--- src/rtl/seq_addsub.sv ---
// Purpose: multi-cycle registered add/sub, CHUNK bits per cycle, carry/overflow flags; SEQ_ADDSUB_SAT_EN adds saturation.
// Latency: Done pulses N = WIDTH/CHUNK cycles after the accepting Start edge; throughput one op per N+1 cycles.
// Backpressure: Start is taken only while Ready=1; requests seen while busy are dropped, not queued.
module seq_addsub #(
  parameter int WIDTH = 32,
  parameter int CHUNK = 8
) (
  input  logic             Clk,
  input  logic             Rst_n,
  input  logic             Start,
  input  logic             Sub,
  input  logic             Signed,
  input  logic [WIDTH-1:0] A,
  input  logic [WIDTH-1:0] B,
  output logic             Ready,
  output logic             Done,
  output logic [WIDTH-1:0] Sum,
  output logic             Carry,
  output logic             Overflow
);

  localparam int N  = WIDTH / CHUNK;
  localparam int CW = (N > 1) ? $clog2(N) : 1;

  typedef enum logic {IDLE, RUN} state_t;

  state_t state_q, state_d;

  // Control strobes decoded from the FSM
  logic load;   // accept a new operation this edge
  logic step;   // process one chunk this edge
  logic last;   // this edge processes the final chunk

  // Operand shift registers: the active chunk always sits in the low CHUNK bits
  logic [WIDTH-1:0] a_sh;
  logic [WIDTH-1:0] b_sh;     // holds B, or ~B for subtraction
  logic [WIDTH-1:0] res_q;    // result fills in from the top, chunk by chunk
  logic             c_q;      // carry between chunks
  logic [CW-1:0]    cnt_q;
  logic             sub_q;
  logic             sgn_q;
`ifdef SEQ_ADDSUB_SAT_EN
  logic             a_msb_q;  // sign of A picks the signed clamp direction
`endif

  // Per-chunk datapath
  logic [CHUNK:0]   csum;
  logic             cout;
  logic             cmsb;
  logic [WIDTH-1:0] res_nxt;
  logic             ovf_nxt;
  logic [WIDTH-1:0] sum_nxt;

  assign Ready = (state_q == IDLE);

  // State register
  always_ff @(posedge Clk or negedge Rst_n) begin
    if (!Rst_n) state_q <= IDLE;
    else        state_q <= state_d;
  end

  // Next-state and control decode
  always_comb begin
    state_d = state_q;
    load    = 1'b0;
    step    = 1'b0;
    last    = 1'b0;
    case (state_q)
      IDLE: begin
        if (Start) begin
          load    = 1'b1;
          state_d = RUN;
        end
      end
      RUN: begin
        step = 1'b1;
        if (cnt_q == CW'(N - 1)) begin
          last    = 1'b1;
          state_d = IDLE;
        end
      end
      default: state_d = IDLE;
    endcase
  end

  // Chunk adder, final-result assembly, overflow rule and optional clamp
  always_comb begin
    csum    = {1'b0, a_sh[CHUNK-1:0]} + {1'b0, b_sh[CHUNK-1:0]} + (CHUNK+1)'(c_q);
    cout    = csum[CHUNK];
    // Carry into the top bit recovered from the sum bit: s = a ^ b ^ cin.
    cmsb    = a_sh[CHUNK-1] ^ b_sh[CHUNK-1] ^ csum[CHUNK-1];
    res_nxt = (res_q >> CHUNK) | (WIDTH'(csum[CHUNK-1:0]) << (WIDTH - CHUNK));
    // Unsigned sub overflows on borrow, i.e. when the inverted-add carry is 0.
    ovf_nxt = sgn_q ? (cmsb ^ cout) : (sub_q ? ~cout : cout);
    sum_nxt = res_nxt;
`ifdef SEQ_ADDSUB_SAT_EN
    if (ovf_nxt) begin
      if (!sgn_q)
        sum_nxt = sub_q ? '0 : '1;
      else if (a_msb_q)
        sum_nxt = {1'b1, {(WIDTH-1){1'b0}}};
      else
        sum_nxt = {1'b0, {(WIDTH-1){1'b1}}};
    end
`endif
  end

  // Operand capture and chunk-by-chunk accumulation
  always_ff @(posedge Clk or negedge Rst_n) begin
    if (!Rst_n) begin
      a_sh    <= '0;
      b_sh    <= '0;
      res_q   <= '0;
      c_q     <= 1'b0;
      cnt_q   <= '0;
      sub_q   <= 1'b0;
      sgn_q   <= 1'b0;
`ifdef SEQ_ADDSUB_SAT_EN
      a_msb_q <= 1'b0;
`endif
    end else if (load) begin
      a_sh    <= A;
      b_sh    <= Sub ? ~B : B;
      res_q   <= '0;
      c_q     <= Sub;          // +1 completes the two's-complement negate
      cnt_q   <= '0;
      sub_q   <= Sub;
      sgn_q   <= Signed;
`ifdef SEQ_ADDSUB_SAT_EN
      a_msb_q <= A[WIDTH-1];
`endif
    end else if (step) begin
      a_sh    <= a_sh >> CHUNK;
      b_sh    <= b_sh >> CHUNK;
      res_q   <= res_nxt;
      c_q     <= cout;
      cnt_q   <= cnt_q + CW'(1);
    end
  end

  // Architectural outputs: only updated on the completing edge
  always_ff @(posedge Clk or negedge Rst_n) begin
    if (!Rst_n) begin
      Done     <= 1'b0;
      Sum      <= '0;
      Carry    <= 1'b0;
      Overflow <= 1'b0;
    end else begin
      Done <= last;
      if (last) begin
        Sum      <= sum_nxt;
        Carry    <= cout;
        Overflow <= ovf_nxt;
      end
    end
  end

endmodule

--- config.mk ---
export PLATFORM = ihp-sg13g2
export DESIGN_NAME = seq_addsub
export DESIGN_NICKNAME = d
export VERILOG_FILES = /design/src/rtl/seq_addsub.sv
export SDC_FILE = /design/constraint.sdc
export NUM_CORES = 1
export LEC_CHECK = 0
export BUFFER_PORTS_ARGS = -buffer_cell sg13g2_buf_2
export CORE_UTILIZATION = 40
export CTS_BUF_LIST = sg13g2_buf_8
export DETAILED_ROUTE_END_ITERATION = 8
export HOLD_SLACK_MARGIN = 0.02
export PLACE_DENSITY = 0.64
export SLEW_MARGIN = 20
export SYNTH_ARGS = -nofsm -noshare
export SYNTH_HDL_FRONTEND = slang
export SYNTH_SLANG_ARGS = --single-unit
--- constraint.sdc ---
create_clock -name Clk -period 1.4 [get_ports Clk]
set_input_delay 0.28 -clock Clk [delete_from_list [all_inputs] [get_ports Clk]]
set_output_delay 0.28 -clock Clk [all_outputs]
set_load 0.02 [all_outputs]
# Word-level counts from Yosys, hierarchy flattened
# Cells that the tools add are included.
# classes
bitwise_logic,7
n_mux,20
add_sub_neg,3
eq_ne,1
n_reduce_logical,1
# op_table
cell,count
$mux 32,7
$not 32->32,1
$or 24x32->32,1
$mux 1,10
$add 8x8->9,1
$add 9x1->9,1
$mux 2,2
$xor 1x1->1,3
$add 2x1->2 const B,1
$eq 2x2->1 const B,1
$not 1->1,2
$pmux 1 s2,1
$reduce_bool 2->1,1
# totals
word_cells,44
reg_bits,137
output_inout_bits,36

# Depth between registers and ports, before layout
# Gate-level depths: netlist (run 1).
# depth
depth_word,5
ltp_mapped,10
depth_no_buf,9

# Worst setup path before layout (run 1)
# Ideal clock, no wire load.
# synth_timing
path_type,register to register
from,register a_sh[1]
to,register Overflow
setup_time_ns,0.127
arrival_ns,1.124
t_required_ns,1.273
path_buffers,1
path_slack_ns,0.149
synth_period_minus_slack_ns,1.251
stages_incl_launch_ff,11
cell_sequence,dfrbpq_1 > buf_8 > a22oi_1 > nand2b_1 > a21o_2 > nand2_2 > a21oi_2 > nor4_2 > o21ai_1 > xnor2_1 > o21ai_1
# synth_via
elab_chain_cells,5
# synth_lines
item,line,text
start: declaration,35,logic [WIDTH-1:0] a_sh;
start signal: assignment,133,a_sh <= a_sh >> CHUNK;
$add 8x8->9 (*),88,"csum = {1'b0, a_sh[CHUNK-1:0]} + {1'b0, b_sh[CHUNK-1:0]} + (CHUNK+1)'(c_q);"
$add 9x1->9 (*),88,
$xor 1x1->1 / $not 1->1 (equally long branches),"91, 94",
$xor 1x1->1 / $mux 1 (equally long branches),94,ovf_nxt = sgn_q ? (cmsb ^ cout) : (sub_q ? ~cout : cout);
$mux 1 (*),94,
end signal: assignment,153,Overflow <= ovf_nxt;
end: declaration,19,output logic Overflow
# Mark *: on every way between the ends. The rest lies on a longest branch, timed or not.
# A chain may end at the register's enable or synchronous reset.

# Worst setup path in the final report (run 1)
# layout_timing
from,register a_sh[1]
to,register Sum[31]
# layout_via
elab_chain_cells,3
# layout_lines
item,line,text
$add 8x8->9,88,
$add 9x1->9,88,
$or 24x32->32,92,res_nxt = (res_q >> CHUNK) | (WIDTH'(csum[CHUNK-1:0]) << (WIDTH - CHUNK));
end signal: assignment,151,Sum <= sum_nxt;
end: declaration,17,"output logic [WIDTH-1:0] Sum,"
# Every way passes these cells.

==> summary by stage, run 1 <==
Yosys
The yosys synthesis warning count is 1. The number of different library cells in the post-synthesis netlist is 28. The post-synthesis cell area is 11300 um^2. The number of standard cells after synthesis is 632. The portion of synthesized cell area occupied by the leading cell type is 56.1%. The most common cell in the netlist is dfrbpq_1.

The synthesized net count is 701. The cell taking the most area after synthesis is dfrbpq_1. In the synthesized netlist, the cells that appear most often are dfrbpq_1, nand2_1, o21ai_1. The portion of the post-synthesis area used by sequential elements is 56.1%. Sorting the synthesized cells by area gives the leading types as dfrbpq_1, o21ai_1, nand2_1.

In this run, synthesis produced a sequential element count of 129. The average instance in the mapped netlist occupies 17.8 um^2. The predominant post-synthesis flop cell is dfrbpq_1.

Routing
The total routed wirelength is 21300 um. The detail-routed via count per cell is 5.87. The total iterations of the first detailed-routing run is 5. For this block, the initial DRC count from the detailed router was 227.

Once detail routing completed, the nets flagged for antenna violations numbered 0. The DRC violations left is 0. Detailed routing inserted a total of 4934 vias. Dividing the detail-routed wire length by the instance count gives 25.3 um.

Placed design
Timing analysis after detailed placement gives a worst setup slack of 0.0362 ns. In this run the tool buffered the top-level ports with 104 buffer cells. Summing all placed instances gives a cell area of 12500 um^2. Once detailed placement completed, the half-perimeter wirelength came to 16300 um. Routability-driven placement finished with a final weighted congestion of 0.531.

Clock tree
The clock input transition at the sequential cells of the worst setup and hold paths is 0.02 ns. The clock network latency to the later pin of the worst-skew pair is 0.30 ns. The number of sinks on the clock net is 129. The maximum number of buffers from clock root to sink is 3. Buffers inserted to repair hold after CTS numbered 0. The number of clock buffers added by TritonCTS is 49.

CTS placed an instance of buf_8 at the clock tree root. The CTS tree is done. CTS built an H-tree with a depth of 5.

Layout
The repair_antennas step left the layout with diodes totalling 0. Once layout is done, the placed cells without fillers occupy 13700 um^2. The layout net count is 911. The multi-input gate area in the final layout is 4300 um^2. The filler cell count in the final layout is 1589. The signed area change from the synthesized netlist to the final layout is 21.8%. Of the cells placed in the final design, the portion with a size suffix greater than 1 is 21.5%.

In the final layout, flip-flops and latches occupy 6330 um^2.

Floorplanning
The starting density of the core is 40.5%. The design received a total of 0 well taps at floorplan. The count of pins on the block boundary is 105. The height of the die is 203 um.

In this run the core area contains 44 standard-cell rows. Measured along the x axis, the die boundary spans 203 um. The die covers 41200 um^2. The placeable core region is 27900 um^2.

GRT
After global routing the overflow that remains totals 0. The initial antenna violation count is 0. Entering global routing, the biggest net connects 17 pins.

The number of global-route vias before repair is 5173. In the global route stage, overall resource usage came out at 6.99%. The wire length of the first global-routing pass is 33400 um.

Status
The final reports fail on max-fanout violations. The flow ran to the end, but the final reports show violations.

Job
The max-capacitance violation count is 0.

Critical path
The largest fanout of any net on the critical path is 4. For the worst setup path, the data required time is 1.57 ns. Walking the worst path, the cells encountered are a22oi_1 -> nand2_1 -> a21o_2 -> nand3_1 -> a21oi_2 -> o21ai_1 -> a21oi_1 -> xnor2_1 -> o21ai_1. Among all stages on the critical path, the largest delay is contributed by dfrbpq_1. The launch instance of the worst register-to-register path is a_sh[1]$_DFFE_PN0P_.

The most numerous cell type found on the critical path is o21ai_1. The worst setup path is launched from a flip-flop. In this design, the stage delay of the slowest critical-path cell is 0.19 ns. The arrival time reported for the critical path endpoint is 1.51 ns. The startpoint of the most critical setup path is a_sh[1]$_DFFE_PN0P_. The start-to-end type of the worst setup path is flip-flop to flip-flop. The kind of capture point of the worst setup path is a flip-flop.

Power
The leakage power is 973 nW. The share of total power dissipated in sequential elements is 51.8%. Net switching is 24.6% of the power. Power spread over the standard cell area amounts to 1080 nW/um^2. Summed over all nets, the switching power comes to 3.66 mW.

Power comes to 14.9 mW. Combinational logic burns 22.9% of the power. The maximum resistive drop on vdd is 19.2 mV.

The clock network accounts for 25.3% of the total power. The internal cell power is 11.2 mW.

Timing
The highest clock rate is 744 MHz. At the pin with the least slew margin, the transition time is 0.268 ns. The final-layout setup total negative slack is 0 ns. The final critical-path share of the clock period is 96.0%. The max-slew violation count is 0. The final-report hold violation count is 0. Headroom to the max-slew limit came out at 89.3%. Setup slack closes at 0.0554 ns. Setup violations remaining at the end of the flow were counted as 0. Setup repair after global routing could not meet its margin everywhere. Across the routed clock network, the largest skew measured is 0.00370 ns. The final critical-path required period is 1.34 ns.

The number of max-fanout violations in the final report is 1.

Worst hold path
The path class of the lowest-slack min-delay path is primary input to flip-flop. The startpoint of the lowest-slack hold path is A[25].
logic make-up after synthesis:
family	after synthesis	share of synthesized area, %
AO/OA/AOI/OAI	162	13.5
multiplexers	33	5.31
flip-flops	129	56.1
XOR/XNOR	50	6.44
buffers and inverters	78	5.87
AND/OR/NAND/NOR	180	12.8
routing by layer:
| metal | routed length (um) | track usage, % | share of wire [%] | up-vias |
|---|---|---|---|---|
| Metal5 | 0 | 0 | 0 | - |
| Metal4 | 544 | 0.141 | 2.6 | 0 |
| Metal3 | 9650 | 11.5 | 45 | 86 |
| Metal2 | 11100 | 16.9 | 52 | 2203 |
| Metal1 | - | - | - | 2645 |
flip-flops by register name, indices dropped and copies added (netlist names), 2 cells and up:
register / count
a_sh: 32
cnt_q: 2
b_sh: 32
Sum: 32
res_q: 24
critical path, delay by kind of cell (launching register included):
kind / cells / cell delay [ns]
AOI/OAI and AO/OA: 6 / 0.76
DFF: 1 / 0.19
and+or+nand+nor: 2 / 0.14
xor gates and xnor gates: 1 / 0.13
final cells by class:
cell class                      count  share of cell area [%]
Inverter                           28                    1.11
Sequential cell                   129                    46.1
Clock buffer                       49                    8.41
Timing Repair Buffer              209                    13.0
Clock inverter                      1                  0.0396
Multi-Input combinational cell    425                    31.3
stage by stage:
step	utilization (%)	instances	hold slack (ns)
after floorplan	-	632	0.266
after global placement	44.8	783	0.273
after detailed placement	44.8	783	0.279
after CTS	49.0	833	0.142
after global routing	49.3	841	0.141
final	49.3	841	0.160
final timing paths:
check / to / slack, ns / depth (start not counted)
worst min register to register: b_sh[9]$_DFFE_PN0P_ / 0.29 / 2
worst max register to register: Sum[31]$_DFFE_PN0P_ / 0.06 / 9
min in group asynchronous: res_q[27]$_DFFE_PN0P_ / 0.23 / 1
max in group asynchronous: Sum[6]$_DFFE_PN0P_ / 0.66 / 3
worst max-delay path: Sum[31]$_DFFE_PN0P_ / 0.06 / 9
worst min-delay path: a_sh[25]$_DFFE_PN0P_ / 0.16 / 3
what timing repair did:
action / 4_1_cts / 5_1_grt
setup buffers: 0 / 8
endpoints found under the hold margin: 0 / 0
gates resized for setup: 0 / 9
setup endpoints to repair: 0 / 3
power groups by stage:
stage	registers (mW)	logic, mW	clock network (mW)
detailed placement	7.74	3.34	0
floorplan	7.71	2.31	0
global route	7.82	3.78	4.00
finish	7.70	3.40	3.77
global placement	7.69	3.26	0
CTS	7.71	3.36	3.80
cell usage in the layout, fill, tap and decap left out:
master / netlist / routed
nor2b_1: 23 / 23
dfrbpq_1: 129 / 123
a22oi_1: 23 / 23
o21ai_1: 96 / 96
nand4_1: 4 / 4
nand3_1: 7 / 7
nand2b_1: 10 / 10
a21o_1: 1 / 1
a21oi_2: 1 / 3
nor4_2: 1 / 1
nor3_2: 1 / 1
xnor2_1: 45 / 45
dfrbpq_2: 0 / 6
nand2_1: 105 / 105
nor4_1: 2 / 2
mux2_1: 33 / 33
nor3_1: 5 / 5
inv_1: 28 / 29
a21o_2: 1 / 1
buf_8: 8 / 52
a21oi_1: 40 / 38
nor2_1: 18 / 18
buf_2: 1 / 114
buf_4: 2 / 2
nand2_2: 1 / 1
and2_1: 1 / 1
xor2_1: 5 / 5
or2_1: 2 / 2
buf_1: 39 / 90
Power figures use the tool's default switching activity.
==> inputs of run 2 (changes only) <==
Settings changed: GPL_ROUTABILITY_DRIVEN set to 0, SETUP_SLACK_MARGIN set to 0.2.
==> run 2 against run 1 <==
  * The flow still finishes with violations (max-fanout violations)
  * Fmax shrank 1.3%
  * Register-to-register slack lost 0.02 ns
  * Count of clock-buffer cells in the layout is the same
  * Worst hold slack lost 0.00073 ns
  * Global-route usage is the same
  * Sequential cell count is the same
  * Via count shrank 1.1%
  * Sequential share of layout area shrank 0.38 points
  * First-iteration DRC count shrank 19%
  * Highest routed layer unchanged
  * Combinational power is essentially flat
==> summary by stage, run 2 (synthesis results as in run 1) <==
Critical path
The start-to-end type of the worst setup path is flip-flop to flip-flop. At the worst endpoint, the required time is 1.57 ns. STA classifies the critical path endpoint as a flip-flop. The largest fanout of any net on the critical path is 5. The arrival time reported for the critical path endpoint is 1.53 ns. The family with the most delay on the worst path is compound AO/OA/AOI/OAI gates. The worst stage delay on the critical path is 0.20 ns. The worst setup path is launched from a flip-flop.

The signal on the critical path passes through a22oi_1 -> nand2b_1 -> a21o_2 -> nand2_2 -> buf_2 -> a21oi_2 -> nor4_2 -> a21oi_1 -> xnor2_1 -> o21ai_1. Together, buffers and inverters on the worst path number 1. The critical path's slowest cell is dfrbpq_2.

Power
The total power is 14.9 mW. Dividing total power by cell area gives a power density of 1070 nW/um^2. In this run, flip-flops and latches consume 51.7% of the power.

The logic gate share of total power is 23.1%. The leakage power is 969 nW. IR analysis of the VDD net gives a maximum drop of 16.3 mV. Of the total power, the share spent switching nets is 24.5%. Internal power comes to 11.2 mW. For this design the total switching power over the nets is 3.64 mW. The clock network burns 25.3% of the power.

Timing
At the pin with the least slew margin, the transition time is 0.278 ns. The final critical-path required period is 1.36 ns. The final-report hold violation count came to 0. Setup repair after global routing could not meet its margin everywhere. The final-layout setup total negative slack is 0 ns. The final setup violation count is 0. The highest clock rate is 734 MHz. The number of max-fanout violations in the final report is 1. Headroom to the max-slew limit came out at 88.9%.

The final critical path takes up 97.4% of the cycle. In the post-route analysis, the smallest setup slack over all paths is 0.0371 ns. The max-slew violation count is 0.

Between clock sinks in the finished design, the worst skew comes to 0.0105 ns. The worst slack on hold paths is 0.159 ns.

GRT
The global routing usage on Metal2 is 16.9%. The initial antenna violation count is 0. The number of global-route vias before repair came to 5216. The pin count of the biggest net entering global routing is 17.

The Metal4 layer usage reported by global route is 0.0866%. The wire length of the first global-routing pass is 33300 um. The routing layer with the top usage in global route is Metal2. The total overflow left after global routing is 0.

In the global route stage, Metal3 resource usage came out at 11.5%. The global-route usage over all layers is 6.99%.

Routing
The overall via count from detail_route is 4879. The DRC violations left is 0. The pre-antenna-repair detailed-routing pass consisted of 4 iterations. The wire length the detailed router placed on Metal2 is 10900 um.

After detailed routing, the Metal4 layer carries 337 um of wire. The number of nets with antenna violations after routing is 0. The routed wirelength normalized by instance count is 24.8 um. The detail-routed via count per cell is 5.75. The detailed router finished its first iteration with 184 violations. The Metal3 wire length is 9800 um.

Wires add up to 21100 um.

Clock tree
After clock tree synthesis, the flow added hold-fix buffers numbering 0. TritonCTS built the clock tree. The clock drives 129 sinks. CTS placed an instance of buf_8 at the clock tree root. The later pin in the worst-skew pair is clocked with a latency of 0.30 ns. The clock buffer count from CTS is 49. Clock-pin slew was measured on the worst setup and hold paths at 0.02 ns. The count of H-tree levels built during CTS is 5.

The maximum number of buffers from clock root to sink is 3.

Layout
The library cells used most frequently in the layout, excluding fill and tap cells, are buf_2, dfrbpq_1, nand2_1, o21ai_1, buf_1. The largest registers in the layout are Sum (32), a_sh (32), b_sh (32). The proportion of layout cells with a drive suffix above 1 is 23.3%. The layout net count is 918.

The count of placed standard cells in the final layout, fillers left out is 848. The most frequent standard cell in the layout excluding fill and tap cells is buf_2. The area growth from synthesis to layout is 22.8%.

The antenna diode count is 0. The filler cell count in the final layout is 1588.

Job
The max-capacitance violation count is 0.

Floorplanning
The height of the die is 203 um. The tapcell count is 0. The placement row count is 44.

The die boundary width is 203 um. Once the floorplan was initialized, standard cells occupied 40.5% of the core. After floorplanning, the core was sized to cover 27900 um^2. The count of pins on the block boundary is 105. The area of the die is 41200 um^2.

Worst hold path
In this run the worst hold path is classified as primary input to flip-flop.

Status
The run finished, with violations left. The checks that failed: max-fanout violations.

Placed design
The worst-case setup slack after placement is 0.0324 ns. Input and output buffers added on the ports amount to 104. After legalization and detailed placement, the total HPWL measured 16000 um.

Including well taps, the total number of placed cells is 786.
run 2: cell count changes in the layout (fill, tap and decap cells not counted):
cell / previous run / this run
a21oi_1: 38 / 35
buf_2: 114 / 125
nor2_1: 18 / 17
a21oi_2: 3 / 6
nor2_2: 0 / 1
buf_8: 52 / 53
buf_4: 2 / 3
buf_1: 90 / 84
run 2: area by class of cell:
type                       count  area [um^2]  share of cell area [%]
multi-input combinational    425         4320                    31.2
inverter                      28          152                    1.10
clock inverter                 1         5.44                  0.0393
clock buffer                  49         1160                    8.35
timing repair buffer         216         1880                    13.6
sequential                   129         6330                    45.7
run 2: per-stage QoR:
stage / util [%] / cell area (um^2)
2_1_floorplan: - / 11300
3_3_place_gp: 45.1 / 12600
3_5_place_dp: 45.1 / 12600
4_1_cts: 49.5 / 13800
5_1_grt: 49.7 / 13800
6_report: 49.7 / 13800
run 2: path summary, 6_finish.rpt:
path | startpoint | depth (start not counted) | endpoint | slack, ns
worst max-delay path | b_sh[1]$_DFFE_PN0P_ | 10 | res_q[31]$_DFFE_PN0P_ | 0.04
max in group asynchronous | Rst_n | 3 | Sum[3]$_DFFE_PN0P_ | 0.68
worst max register to register | b_sh[1]$_DFFE_PN0P_ | 10 | res_q[31]$_DFFE_PN0P_ | 0.04
worst min register to register | b_sh[25]$_DFFE_PN0P_ | 2 | b_sh[17]$_DFFE_PN0P_ | 0.28
min in group asynchronous | Rst_n | 2 | c_q$_DFFE_PN0P_ | 0.30
worst min-delay path | A[26] | 3 | a_sh[26]$_DFFE_PN0P_ | 0.16
run 2: routing by layer:
layer,vias to the layer above,share of wire [%]
Metal1,2659,-
Metal3,51,47
Metal2,2169,52
Metal4,0,1.6
Metal5,-,0
run 2: tightest hold or removal path: stages:
cell and delay, ns:
buf_2 0.06, nand2_1 0.03, a21oi_1 0.05
run 2: repair_timing:
item | CTS | global route
pin swaps | 6 | 4
resized for setup | 9 | 6
setup endpoints to repair | 7 | 21
setup buffers | 7 | 5
run 2: power by group through the flow:
stage / logic (mW) / registers, mW / clock network (mW)
2_1_floorplan: 2.32 / 7.71 / 0
3_3_place_gp: 3.26 / 7.68 / 0
3_5_place_dp: 3.33 / 7.73 / 0
4_1_cts: 3.42 / 7.70 / 3.81
5_1_grt: 3.82 / 7.81 / 4.00
6_report: 3.43 / 7.68 / 3.75
==> inputs of run 3 (changes only) <==
Clock period 1.4 ns to 1.3 ns, I/O delays scaled along.
==> run 3 against run 2 <==
  * The flow finishes with violations (max-fanout violations, negative setup slack)
  * Sequential share of layout area hardly changed
  * First-iteration DRC count is 32% higher
  * Combinational power is 8.2% higher
  * Design area hardly changed
  * Register-to-register slack worse by 0.06 ns
  * Critical path type unchanged
==> summary by stage, run 3 (synthesis results as in run 1) <==
Timing
The worst path setup slack after routing is -0.0193 ns. The final-layout setup total negative slack is -0.0193 ns. Setup repair after global routing could not meet its margin everywhere. The highest clock rate is 758 MHz. The worst pin sits at a relative slew slack of 91.3%. The final critical-path share of the clock period is 101%. At the pin with the least slew margin, the transition time is 0.219 ns.

The final setup violation count is 1. The max-slew violation count was 0. The final-report hold violation count is 0. The number of max-fanout violations in the final report is 1. Clock skew on the completed layout was measured at 0.00615 ns.

Subtracting the final worst setup slack from the clock period gives 1.32 ns.

Clock tree
The CTS tree is done. The count of H-tree levels built during CTS is 5. The tree is rooted in a buf_8.

The clock network latency to the later pin of the worst-skew pair is 0.31 ns. After clock tree synthesis, the clock-pin slew on the worst setup and hold paths is 0.02 ns. The maximum number of buffers from clock root to sink is 3. The clock buffer count from CTS is 49. The tree built by TritonCTS fans out to 129 sinks.

Job
The max-capacitance violation count is 0.

Critical path
The startpoint kind of the worst setup timing path is a flip-flop. The critical register-to-register path endpoint is Overflow$_DFFE_PN0P_. The depth of the most critical reg-to-reg path is 9. The setup slack of the worst register-to-register path is -0.02 ns. For the worst setup path, the data arrival time is 1.49 ns. Following the worst setup path forward leads to its endpoint at Overflow$_DFFE_PN0P_. In this run the worst path has a maximum fanout of 5. The launch instance of the worst register-to-register path is b_sh[3]$_DFFE_PN0P_. The critical path starts at b_sh[3]$_DFFE_PN0P_.

The start-to-end type of the worst setup path is flip-flop to flip-flop. The worst setup path is captured at a flip-flop. For the worst setup path, the data required time is 1.47 ns.

Layout
In the final layout, the share of cells above drive strength 1 is 22.9%. The filler cell count in the final layout is 1566. In the final layout, the registers with the most flip-flops are Sum (32), a_sh (32), b_sh (32). The layout net count is 920. The top cell types in the final layout, fill and taps aside, are dfrbpq_1, buf_2, nand2_1, o21ai_1, buf_1. The multi-input gate area in the final layout is 4330 um^2. Excluding fillers, the count of instances in the completed layout stands at 850. The most frequent standard cell in the layout excluding fill and tap cells is dfrbpq_1.

The post-route core utilization is 49.7%. In the final layout, flip-flops and latches occupy 6330 um^2. The antenna diode count is 0. The signed area change from the synthesized netlist to the final layout is 22.8%.

Placed design
The post-DP HPWL is 16200 um. The count of buffers added on input and output ports is 104. Once placement completed, the tool counted placed cells totaling 794. Before CTS, the worst setup slack after placement is -0.0264 ns.

Floorplanning
The placeable core region is 27900 um^2. The die boundary width is 203 um. The height of the die is 203 um. The starting density of the core is 40.5%. 105 I/O pins were placed. The area of the die is 41200 um^2. After floorplanning, the core was divided into 44 placement rows. The tapcell count is 0.

GRT
The global-route usage over all layers is 7.00%. The aggregate global routing overflow is 0. The number of global-route vias before repair is 5251. The pin count of the biggest net entering global routing is 17. The first global-routing pass estimated 33300 um of wire. The initial antenna violation count was 0.

Routing
The overall via count from detail_route is 4884. In this run the remaining antenna-violating nets after routing total 0. In the detailed route, the total length drawn on Metal4 is 296 um. The routed design uses 9500 um of Metal3 wire. The routed wirelength normalized by instance count is 24.9 um. Dividing the detail-routed via count by the number of cells gives 5.75. The count of routing violations after the opening detailed-route iteration is 243. The first detailed-routing pass ran for 4 iterations. The routed design has 21200 um of wire. In the routed design, unresolved DRC markers number 0.

After detailed routing, the wire length on Metal2 is 11400 um.

Power
The maximum resistive drop on vdd is 11.0 mV. The leakage power is 974 nW. Dividing total power by cell area gives a power density of 1160 nW/um^2.

Status
The flow ran to the end, but the final reports show violations. The checks that failed: max-fanout violations, negative setup slack.

Worst hold path
In this run the most critical hold path is launched from A[29]. The path class of the tightest hold or removal check is primary input to flip-flop.
## run 3: power breakdown
part,switching (mW),total [mW],internal [mW]
registers,0.687,8.28,7.59
clock network,1.31,4.06,2.75
logic,1.95,3.71,1.76
total,3.95,16.1,12.1
## run 3: metal layers
metal / global-route usage [%] / part of all wire (%) / up-vias
Metal1: - / - / 2666
Metal5: 0 / 0 / -
Metal3: 11.4 / 45 / 57
Metal2: 17.1 / 54 / 2161
Metal4: 0.0757 / 1.4 / 0
## run 3: how the worst min path moves through the flow
stage / to / slack, ns / depth (start not counted)
after floorplan: a_sh[1]$_DFFE_PN0P_ / 0.27 / 2
after global placement: a_sh[13]$_DFFE_PN0P_ / 0.27 / 2
after detailed placement: a_sh[13]$_DFFE_PN0P_ / 0.28 / 2
after CTS: a_sh[30]$_DFFE_PN0P_ / 0.12 / 3
after global routing: a_sh[24]$_DFFE_PN0P_ / 0.11 / 3
final: a_sh[29]$_DFFE_PN0P_ / 0.13 / 3
## run 3: per-stage QoR
stage          area (um^2)  power, mW  hold slack [ns]
5_1_grt              13800       16.8            0.112
3_5_place_dp         12600       11.9            0.276
4_1_cts              13800       16.1            0.117
2_1_floorplan        11300       10.8            0.266
6_report             13800       16.1            0.130
3_3_place_gp         12600       11.8            0.272
## run 3: area by class of cell
cell class	instances	area share, %
Clock buffer	49	8.35
Clock inverter	1	0.0393
Inverter	28	1.11
Multi-Input combinational cell	425	31.3
Sequential cell	129	45.7
Timing Repair Buffer	218	13.5
## run 3: critical path, stage by stage (launching register included)
cell and delay (ns):
dfrbpq_2 0.19, a22oi_1 0.11, nand2_1 0.07, a21o_2 0.17, nand2_2 0.07, a21oi_2 0.05, nor4_2 0.20, o21ai_1 0.13
xnor2_1 0.11, o21ai_1 0.08
## run 3: timing repair
item,CTS,global route
hold buffers,0,0
setup endpoints to repair,13,26
pin swaps,12,9
hold endpoints to repair,0,0
setup buffers,3,3
gates resized for setup,5,14
